[src/rtl/noc_input_port.sv]
// noc_input_port: router input stage. Buffers flits arriving over the link in
// a DEPTH-entry circular FIFO, computes an XY route from each head flit, holds
// a switch request for the whole packet and returns one credit per flit drained.
//
// Ports:
//   clk, rst        clock, synchronous active-high reset
//   data_i/valid_i  flit from the upstream output port
//   credit_o        registered one-cycle credit pulse per pop (incl. drops)
//   req_o           registered one-hot output request {W,S,E,N,Local}
//   grant_i         switch grant for req_o, held until release_o
//   out_ready_i     granted output accepts a flit this cycle
//   data_o          FIFO head flit
//   flit_valid_o    data_o is popped to the switch this cycle (combinational)
//   release_o       tail flit pops this cycle (combinational)
//   error_o         sticky protocol error (overflow or headless body/tail)
module noc_input_port #(
    parameter int unsigned DEPTH = 5,
    parameter logic [2:0]  MY_X  = 3'd0,
    parameter logic [2:0]  MY_Y  = 3'd0
) (
    input  logic        clk,
    input  logic        rst,
    input  logic [15:0] data_i,
    input  logic        valid_i,
    output logic        credit_o,
    output logic [4:0]  req_o,
    input  logic        grant_i,
    input  logic        out_ready_i,
    output logic [15:0] data_o,
    output logic        flit_valid_o,
    output logic        release_o,
    output logic        error_o
);

    localparam int unsigned PTR_W = (DEPTH > 1) ? $clog2(DEPTH) : 1;
    localparam int unsigned CNT_W = $clog2(DEPTH + 1);
    localparam logic [PTR_W-1:0] LAST_PTR = PTR_W'(DEPTH - 1);
    localparam logic [CNT_W-1:0] FULL_CNT = CNT_W'(DEPTH);

    localparam logic [4:0] REQ_LOCAL = 5'b00001;
    localparam logic [4:0] REQ_N     = 5'b00010;
    localparam logic [4:0] REQ_E     = 5'b00100;
    localparam logic [4:0] REQ_S     = 5'b01000;
    localparam logic [4:0] REQ_W     = 5'b10000;

    typedef enum logic [1:0] {
        IDLE   = 2'd0,
        REQ    = 2'd1,
        ACTIVE = 2'd2
    } state_t;

    state_t            state;
    state_t            state_next;
    logic [15:0]       mem [DEPTH];
    logic [PTR_W-1:0]  wr_ptr;
    logic [PTR_W-1:0]  rd_ptr;
    logic [CNT_W-1:0]  count;
    logic [4:0]        req_next;
    logic              error_next;
    logic              push_c;
    logic              pop_c;
    logic              empty_c;
    logic              full_c;
    logic [15:0]       head_c;
    logic              head_is_head_c;
    logic              head_is_tail_c;
    logic [2:0]        dest_x_c;
    logic [2:0]        dest_y_c;
    logic [4:0]        route_c;

    // FIFO head decode; type bit 0 marks HEAD/HEAD+TAIL, bit 1 marks TAIL/HEAD+TAIL
    assign head_c         = mem[rd_ptr];
    assign data_o         = head_c;
    assign empty_c        = (count == '0);
    assign full_c         = (count == FULL_CNT);
    assign head_is_head_c = head_c[14];
    assign head_is_tail_c = head_c[15];
    assign dest_x_c       = head_c[13:11];
    assign dest_y_c       = head_c[10:8];

    // XY dimension-order route, X resolved first
    always_comb begin
        route_c = REQ_LOCAL;
        if (dest_x_c > MY_X) begin
            route_c = REQ_E;
        end else if (dest_x_c < MY_X) begin
            route_c = REQ_W;
        end else if (dest_y_c > MY_Y) begin
            route_c = REQ_N;
        end else if (dest_y_c < MY_Y) begin
            route_c = REQ_S;
        end
    end

    // State register
    always_ff @(posedge clk) begin
        if (rst) begin
            state <= IDLE;
        end else begin
            state <= state_next;
        end
    end

    // Next state, pop decision and combinational switch-side outputs
    always_comb begin
        state_next   = state;
        req_next     = req_o;
        error_next   = error_o;
        pop_c        = 1'b0;
        flit_valid_o = 1'b0;
        release_o    = 1'b0;
        case (state)
            IDLE: begin
                if (!empty_c) begin
                    if (head_is_head_c) begin
                        req_next   = route_c;
                        state_next = REQ;
                    end else begin
                        // Headless body/tail: drop it but still return its credit
                        pop_c      = 1'b1;
                        error_next = 1'b1;
                    end
                end
            end
            REQ: begin
                if (grant_i) begin
                    state_next = ACTIVE;
                end
            end
            ACTIVE: begin
                if (!empty_c && out_ready_i) begin
                    pop_c        = 1'b1;
                    flit_valid_o = 1'b1;
                    if (head_is_tail_c) begin
                        release_o  = 1'b1;
                        req_next   = '0;
                        state_next = IDLE;
                    end
                end
            end
            default: begin
                state_next = IDLE;
            end
        endcase
        // A full FIFO still accepts when the same cycle frees a slot
        push_c = valid_i && (!full_c || pop_c);
        if (valid_i && full_c && !pop_c) begin
            error_next = 1'b1;
        end
    end

    // Pointers, occupancy and registered outputs
    always_ff @(posedge clk) begin
        if (rst) begin
            wr_ptr   <= '0;
            rd_ptr   <= '0;
            count    <= '0;
            req_o    <= '0;
            credit_o <= 1'b0;
            error_o  <= 1'b0;
        end else begin
            if (push_c) begin
                wr_ptr <= (wr_ptr == LAST_PTR) ? '0 : wr_ptr + PTR_W'(1);
            end
            if (pop_c) begin
                rd_ptr <= (rd_ptr == LAST_PTR) ? '0 : rd_ptr + PTR_W'(1);
            end
            case ({push_c, pop_c})
                2'b10:   count <= count + CNT_W'(1);
                2'b01:   count <= count - CNT_W'(1);
                default: count <= count;
            endcase
            req_o    <= req_next;
            credit_o <= pop_c;
            error_o  <= error_next;
        end
    end

    // Flit storage; contents are don't-care until written
    always_ff @(posedge clk) begin
        if (push_c) begin
            mem[wr_ptr] <= data_i;
        end
    end

endmodule

[config.mk]
export PLATFORM = ihp-sg13g2
export DESIGN_NAME = noc_input_port
export DESIGN_NICKNAME = d
export VERILOG_FILES = /design/src/rtl/noc_input_port.sv
export SDC_FILE = /design/constraint.sdc
export NUM_CORES = 1
export LEC_CHECK = 0
export ABC_AREA = 1
export BUFFER_PORTS_ARGS = -buffer_cell sg13g2_buf_2
export CAP_MARGIN = 20
export CORE_MARGIN = 17
export CORE_UTILIZATION = 48
export DETAILED_ROUTE_END_ITERATION = 12
export PLACE_DENSITY = 0.68
export SLEW_MARGIN = 20
export SYNTH_ARGS = -nofsm -noshare
export SYNTH_HDL_FRONTEND = slang
export SYNTH_SLANG_ARGS = --single-unit
[constraint.sdc]
create_clock -name clk -period 1.6 [get_ports clk]
set_input_delay 0.08 -clock clk [delete_from_list [all_inputs] [get_ports clk]]
set_output_delay 0.08 -clock clk [all_outputs]
set_load 0.03 [all_outputs]
==> impl_metrics.tcl, run 1 <==
set metrics [dict create \
    status "finished, violations left" \
    violations "max-fanout violations" \
    cp-start-kind "register" \
    p_total_mw 8.551 \
    fp-row-count 35 \
    hold_viol 0 \
    grtUsagemetal2_pct 18.06 \
    fin_nets 770 \
    worst_clock_skew_ps 7.202 \
    ios 46 \
    leakagePower_nw 511.1 \
    r2r_setup_slack_ps 160 \
    hold_path_class "input port to register" \
    cts_buffer_depth 2 \
    synth_area_leaders "dfrbpq_1, o21ai_1, nand2_1, inv_1, a21oi_1" \
    cts.htree.levels 4 \
    diodes 0 \
    drt_pre_antenna_iters 4 \
    post-place-ws_ps 76.57 \
    ir_drop_mv 7.718 \
    numCtsBuffers 17 \
    remaining_drc_errors 0 \
    clk_pin_slew_ps 40 \
    crit_required_ps 1520 \
    fp.dieH_microns 171.1 \
    p_int_mw 6.164 \
    combPwrFrac_pct 27.7 \
    fanout_violations 1 \
    busiest_layer "Metal2" \
    fin_crit_ps 1441 \
    holdCritStartpoint "data_i[7]" \
    switching_power_mw 2.387 \
    start_util_pct 50.00 \
    io_buffers 43 \
    syn_inst 558 \
    rsz0062_at_grt "no" \
    first_global_vias 4077 \
    core_area_sq_um 18040 \
    grt.total_usage_pct 7.231 \
    gr-usage-metal3_pct 11.56 \
    insertion_delay_ps 340 \
    viasPerCell 5.222 \
    final_max_slew_viol_count 0 \
    use_metal4_pct 0 \
    wl_microns 15270 \
    synth_ff_type "dfrbpq_1" \
    drtAntennaViolNets 0 \
    placed_cell_area_sq_um 9908 \
    post_drt_wl_per_cell_microns 20.09 \
    maxCapViolations 0 \
    grt_max_degree 17 \
    crit_buf_inv 5 \
    dieArea_sq_um 29260 \
    p_seq_share_pct 56.0 \
    cts_root_buf "buf_4" \
    globalplace.congestion 0.4797 \
    period_share_pct 90.04 \
    p_clk_share_pct 16.3 \
    ys_seq_area_share_pct 53.78 \
    end_kind "output port" \
    synth_top_area_share_pct 53.78 \
    setup_viol 0 \
    cp.arrival_ps 1360 \
    synth_top_area_cell "dfrbpq_1" \
    syn_to_final_growth_pct 17.99 \
    r2r-start "state[0]$_SDFFE_PP0P_" \
    r2r_end "mem[0][12]$_DFFE_PP_" \
    crit_fanout 8 \
    crit_chain "inv_4 -> buf_1 -> buf_2 -> o21ai_1 -> o21ai_1 -> a21oi_1 -> inv_1 -> buf_2" \
    vias 3969 \
    design_area_sq_um 10640 \
    power_density_nw_per_um2 803.7 \
    hold_end "mem[0][7]$_DFFE_PP_" \
    tap_cells 0 \
    hold_path_depth 3 \
    final_util_pct 58.99 \
    crit_family "buffers and inverters" \
    fin_setup_tns_ps 0 \
    fmax_mhz 694.1 \
    hold_slack_ps 8.209 \
    dpl.hpwl_microns 11750 \
    cpPeakStageDelay_ps 220 \
    dp_cells 713 \
    clock_sinks 99 \
    worstMarginPinSlew_ps 193.7 \
    relSlewSlack_pct 92.27 \
    fin_cells 760 \
    synth_area_sq_um 9018 \
    swShare_pct 27.92 \
    setup_slack_ps 159.4 \
    die_x_microns 171.1 \
    grt.overflow.total 0 \
    drive_gt1_share_pct 13.95 \
    synth_warnings 1 \
    grt_pass1_wl_microns 24300 \
    cts_tree "built" \
    path_class "register to output port" \
    avgSynthCellArea_sq_um 16.16 \
    ys_ff_latch 99 \
    rr_worst_depth 9 \
    antenna_found_initial 0 \
    drt_iter0_markers 141 \
    cp_slowest_cell "dfrbpq_2" \
    ys_types 31 \
]
## tightest hold or removal path, stage by stage
cell and delay (ps):
buf_2 60, inv_1 100, o21ai_1 80
## cell families after synthesis
group	synth area share [%]
other cells	0.1610
flops	53.78
mux	1.610
compound gates	16.16
simple gates	17.71
buf+inv	10.10
xor+xnor	0.4829
## cell type report
type                    instances  area (sq um)
tie cells                     101         733.0
flip-flops and latches         99          4854
fillers                      1011          7395
multi-input cells             364          3242
clock inverters                13         70.76
inverters                      59         339.3
clock buffers                  17         391.9
repair buffers                107          1009
## worst max path at each step
stage | end | cells past startpoint | slack (ps)
final | data_o[8] | 8 | 160
after global routing | mem[4][3]$_DFFE_PP_ | 9 | 10
after CTS | data_o[5] | 8 | 0.8
after detailed placement | mem[3][13]$_DFFE_PP_ | 10 | 80
after global placement | req_o[0]$_SDFFE_PP0P_ | 12 | 140
after floorplan | mem[0][10]$_DFFE_PP_ | 11 | 180
## state kept, by name, summed over array words and instances, names as in the netlist, named ones only
register	cells
rd_ptr	3
wr_ptr	3
state	2
credit_o	1
req_o	3
error_o	1
count	3
mem	80
## power by group through the flow
stage               registers [mW]  logic (mW)  clock network [mW]
floorplan                     4.74        1.80                   0
global placement              4.80        2.26                   0
detailed placement            4.82        2.32                   0
CTS                           4.79        2.34                1.43
global route                  4.85        2.65                1.52
finish                        4.79        2.37                1.40
## cell usage in the layout, fill, tap and decap left out, drive strengths merged
| cell type | instances |
|---|---|
| inv | 72 |
| nand3b | 1 |
| nor2 | 35 |
| dfrbpq | 99 |
| nor3 | 6 |
| a21o | 1 |
| a21oi | 29 |
| mux2 | 8 |
| tiehi | 99 |
| nand4 | 2 |
| nand3 | 18 |
| xnor2 | 2 |
| and2 | 1 |
| dlygate4sd3 | 11 |
| nor2b | 3 |
| nand2b | 18 |
| tielo | 2 |
| o21ai | 129 |
| nand2 | 110 |
| xor2 | 1 |
| buf | 113 |
## synth_stat cells (all sizes together), types with 2 or more instances
cell	count
dfrbpq	99
nor2	35
nor3	6
nand4	2
nand2b	18
buf	34
o21ai	129
xnor2	2
a21oi	29
mux2	8
nand3	18
inv	59
nand2	110
nor2b	3
## layer usage
layer | part of all wire (%) | wire (microns)
Metal4 | 0.81 | 124
Metal5 | 0 | 0
Metal2 | 56 | 8620
Metal3 | 43 | 6528
## repair_timing
item	CTS	global route
hold buffers	9	2
setup buffers	0	6
setup endpoints to repair	0	51
gates resized for setup	0	8
hold endpoints to repair	23	2
No activity file was read; power rests on OpenSTA's default activity.
==> run 2, diff against run 1 <==
--- a/config.mk
+++ b/config.mk
@@ -11,6 +11,7 @@
 export CORE_MARGIN = 17
 export CORE_UTILIZATION = 48
 export DETAILED_ROUTE_END_ITERATION = 12
+export MAX_ROUTING_LAYER = Metal4
 export PLACE_DENSITY = 0.68
 export SLEW_MARGIN = 20
 export SYNTH_ARGS = -nofsm -noshare
==> impl_metrics.tcl, run 2 (synthesis gave the netlist of run 1 again) <==
set metrics [dict create \
    drive_gt1_share_pct 13.95 \
    hold_path_depth 3 \
    cts.htree.levels 4 \
    die_x_microns 171.1 \
    crit_cells 8 \
    largest_register "mem" \
    cp.arrival_ps 1370 \
    ios 46 \
    end_kind "output port" \
    rsz0062_at_grt "no" \
    period_share_pct 90.64 \
    viasPerCell 5.241 \
    leakagePower_nw 511.1 \
    fp-row-count 35 \
    dieArea_sq_um 29260 \
    first_global_vias 4109 \
    cts_tree "built" \
    crit_required_ps 1520 \
    cp-start-kind "register" \
    hold_path_class "input port to register" \
    tap_cells 0 \
    placed_cell_area_sq_um 9908 \
    vias 3983 \
    core_area_sq_um 18040 \
    cts_root_buf "buf_4" \
    relSlewSlack_pct 92.27 \
    worst_clock_skew_ps 7.282 \
    fin_nets 770 \
    fin_setup_tns_ps 0 \
    grt_max_degree 17 \
    fanout_violations 1 \
    status "finished, violations left" \
    largest_reg_flops 80 \
    crit_fanout 8 \
    syn_to_final_growth_pct 17.99 \
    cp_slowest_cell "dfrbpq_2" \
    final_common_cell "o21ai_1" \
    layout_common_cells "o21ai_1, tiehi, dfrbpq_1" \
    globalplace.congestion 0.5926 \
    fp.dieH_microns 171.1 \
    grt_pass1_wl_microns 24350 \
    fin_crit_ps 1450 \
    drt_iter0_markers 137 \
    ir_drop_mv 7.733 \
    cpPeakStageDelay_ps 220 \
    grt.overflow.total 0 \
    setup_viol 0 \
    clock_sinks 99 \
    numCtsBuffers 17 \
    power_density_nw_per_um2 804.1 \
    antenna_found_initial 0 \
    post_drt_wl_per_cell_microns 20.08 \
    drt_pre_antenna_iters 4 \
    grt.total_usage_pct 10.03 \
    design_area_sq_um 10640 \
    crit_buf_inv 5 \
    hold_viol 0 \
    remaining_drc_errors 0 \
    wl_microns 15260 \
    violations "max-fanout violations" \
    worstMarginPinSlew_ps 193.8 \
    final_max_slew_viol_count 0 \
    rr_worst_depth 9 \
    io_buffers 43 \
    crit_chain "inv_4 -> buf_1 -> buf_2 -> o21ai_1 -> o21ai_1 -> a21oi_1 -> inv_1 -> buf_2" \
    dpl.hpwl_microns 11750 \
    start_util_pct 50.00 \
    diodes 0 \
    maxCapViolations 0 \
    insertion_delay_ps 340 \
    n_fill_cell 1011 \
    cts_buffer_depth 2 \
    clk_pin_slew_ps 40 \
    fmax_mhz 689.5 \
    crit_family "buffers and inverters" \
    drtAntennaViolNets 0 \
    path_class "register to output port" \
]
[run 2: cell counts in the layout (fill, tap and decap cells not counted)]
No cell type changed its count.
[run 2: timing repair]
| item | CTS | global route |
|---|---|---|
| resized for setup | 0 | 8 |
| endpoints found under the setup margin | 0 | 51 |
| hold buffers | 9 | 2 |
| setup buffers | 0 | 6 |
| hold endpoints to repair | 23 | 2 |
[run 2: per-layer routing]
| metal | global-route usage (%) | routed length (microns) |
|---|---|---|
| Metal4 | 0 | 104 |
| Metal2 | 18.03 | 8644 |
| Metal5 | - | 0 |
| Metal3 | 11.59 | 6515 |
[run 2: worst min-delay path: cells and delay by family]
family	cells	cell delay, ps
compound gates	1	80
buf+inv	2	160
[run 2: through the flow]
stage               utilization (%)  setup slack (ps)  cells  hold slack, ps  total power, mW
floorplan                         -             182.0    657           200.6            6.534
finish                        58.99             149.8    760           10.92            8.555
detailed placement            54.94             76.57    713           236.8            7.138
global route                  58.99             12.74    760           3.059            9.026
global placement              54.94             136.3    713           236.3            7.059
CTS                           58.32            0.8008    752           1.877            8.561
[run 2: path summary, 6_finish.rpt]
path	start	endpoint	slack, ps
max	register	data_o[8]	150
min	data_i[7]	mem[0][7]$_DFFE_PP_	10
max reg2reg	state[0]$_SDFFE_PP0P_	mem[0][12]$_DFFE_PP_	160
min reg2reg	mem[0][11]$_DFFE_PP_	mem[0][11]$_DFFE_PP_	290
[run 2: cell type report]
class | instances | area [sq um] | share of cell area, %
Sequential cell | 99 | 4854 | 45.62
Clock inverter | 13 | 70.76 | 0.6651
Timing Repair Buffer | 107 | 1009 | 9.482
Multi-Input combinational cell | 364 | 3242 | 30.47
Inverter | 59 | 339.3 | 3.189
Clock buffer | 17 | 391.9 | 3.684
Tie cell | 101 | 733.0 | 6.890
[run 2: report_power, final]
part	internal, mW	total [mW]	switching (mW)
clock	0.779	1.40	0.619
combinational	0.924	2.37	1.45
sequential	4.46	4.78	0.324
==> run 3, diff against run 2 <==
--- a/config.mk
+++ b/config.mk
@@ -11,6 +11,7 @@
 export CORE_MARGIN = 17
 export CORE_UTILIZATION = 48
 export DETAILED_ROUTE_END_ITERATION = 12
+export GPL_TIMING_DRIVEN = 0
 export MAX_ROUTING_LAYER = Metal4
 export PLACE_DENSITY = 0.68
 export SLEW_MARGIN = 20
==> impl_metrics.tcl, run 3 (synthesis gave the netlist of run 1 again) <==
set metrics [dict create \
    hold_path_class "input port to register" \
    leakagePower_nw 475.7 \
    cts_root_buf "buf_4" \
    largest_register "mem" \
    final_common_cell "o21ai_1" \
    wl_microns 18110 \
    grt_max_degree 17 \
    final_max_slew_viol_count 0 \
    fmax_mhz 664.4 \
    largest_reg_flops 80 \
    crit_required_ps 1520 \
    globalplace.congestion 0.5887 \
    grt.overflow.total 0 \
    drtAntennaViolNets 0 \
    insertion_delay_ps 340 \
    period_share_pct 94.06 \
    post-place-ws_ps -342.7 \
    path_class "register to output port" \
    cts.htree.levels 4 \
    clk_pin_slew_ps 40 \
    setup_slack_ps 94.97 \
    grt.total_usage_pct 11.89 \
    status "finished, violations left" \
    violations "max-fanout violations" \
    relSlewSlack_pct 91.81 \
    setup_viol 0 \
    antenna_found_initial 0 \
    crit_family "buffers and inverters" \
    ir_drop_mv 9.295 \
    drive_gt1_share_pct 18.82 \
    fp.dieH_microns 171.1 \
    crit_buf_inv 8 \
    drt_iter0_markers 217 \
    dieArea_sq_um 29260 \
    r2r_setup_slack_ps 120 \
    holdCritStartpoint "data_i[5]" \
    hold_viol 0 \
    start_util_pct 50.00 \
    hold_slack_ps 6.345 \
    cpMostUsedCell "buf_8" \
    cp.arrival_ps 1430 \
    worstMarginPinSlew_ps 205.5 \
    cts_buffer_depth 2 \
    ios 46 \
    fin_crit_ps 1505 \
    cp-start-kind "register" \
    drt_pre_antenna_iters 4 \
    remaining_drc_errors 0 \
    first_global_vias 4240 \
    final_util_pct 63.74 \
    tap_cells 0 \
    crit_fanout 8 \
    power_density_nw_per_um2 797.1 \
    core_area_sq_um 18040 \
    io_buffers 43 \
    layout_common_cells "o21ai_1, tiehi, dfrbpq_1" \
    cts_tree "built" \
    post_drt_wl_per_cell_microns 23.19 \
    fp-row-count 35 \
    syn_to_final_growth_pct 27.48 \
    end_kind "output port" \
    viasPerCell 5.378 \
    maxCapViolations 0 \
    grt_pass1_wl_microns 28020 \
    numCtsBuffers 17 \
    crit_chain "buf_8 -> inv_4 -> buf_8 -> buf_8 -> buf_16 -> buf_8 -> buf_16 -> a21oi_2 -> o21ai_1 -> o21ai_1 -> mux2_1 -> buf_8" \
    cp_slowest_cell "dfrbpq_1" \
    worst_clock_skew_ps 6.959 \
    vias 4200 \
    rsz0062_at_grt "yes" \
    cpPeakStageDelay_ps 190 \
    die_x_microns 171.1 \
    diodes 0 \
    fin_nets 791 \
    clock_sinks 99 \
    dpl.hpwl_microns 13560 \
    fanout_violations 1 \
    fin_setup_tns_ps 0 \
]
-- run 3: cell count changes in the layout (fill, tap and decap cells not counted), moves of 4 or more --
cell           previous run  this run
buf_1                    37        15
dlygate4sd3_1            11        15
buf_16                    0         6
buf_4                     3        30
buf_2                    56        47
buf_8                    17        32
-- run 3: power by group --
group	internal, mW	switching [mW]
Combinational	1.38	1.62
Clock	0.780	0.647
Sequential	4.46	0.281
Total	6.61	2.55
-- run 3: what timing repair did --
| item | in CTS | in global routing |
|---|---|---|
| hold buffers | 12 | 3 |
| setup endpoints to repair | 83 | 79 |
| cloned | 0 | 0 |
| endpoints found under the hold margin | 37 | 6 |
| pin swaps | 3 | 8 |
| resized for setup | 42 | 35 |
| setup buffers | 7 | 3 |
-- run 3: path summary, 6_finish.rpt --
path                      endpoint  cells past startpoint
max                      data_o[6]                     12
min            mem[0][5]$_DFFE_PP_                      3
max reg2reg  req_o[0]$_SDFFE_PP0P_                     13
min reg2reg    mem[0][0]$_DFFE_PP_                      2
-- run 3: per-layer routing --
layer,routed length [microns],track usage (%)
Metal4,899,0.1708
Metal5,0,-
Metal3,7996,14.05
Metal2,9215,20.84
-- run 3: area by class of cell --
class                           count  area [sq um]
Clock inverter                     13         70.76
Timing Repair Buffer               95          1214
Buffer                             33         636.9
Sequential cell                    99          4852
Inverter                           59         339.3
Tie cell                          101         733.0
Clock buffer                       17         391.9
Fill cell                         966          6539
Multi-Input combinational cell    364          3259
-- run 3: worst register-to-register path, stage delays in order (launching register included) --
cell and delay, ps:
dfrbpq_2 210, inv_4 60, buf_1 110, buf_2 150, nand2b_1 80, nand3_1 40
o21ai_1 50, a21oi_1 140, nand3_1 180, nor2_1 120, nand2b_1 80, nand2_1 40
nand2_1 40, nor2_1 50
-- run 3: stage by stage --
stage	area [sq um]	instances	total power [mW]
3_3_place_gp	10130	700	7.206
3_5_place_dp	10320	727	7.331
4_1_cts	11190	776	8.956
5_1_grt	11500	781	9.632
2_1_floorplan	9736	657	6.534
6_report	11500	781	9.164
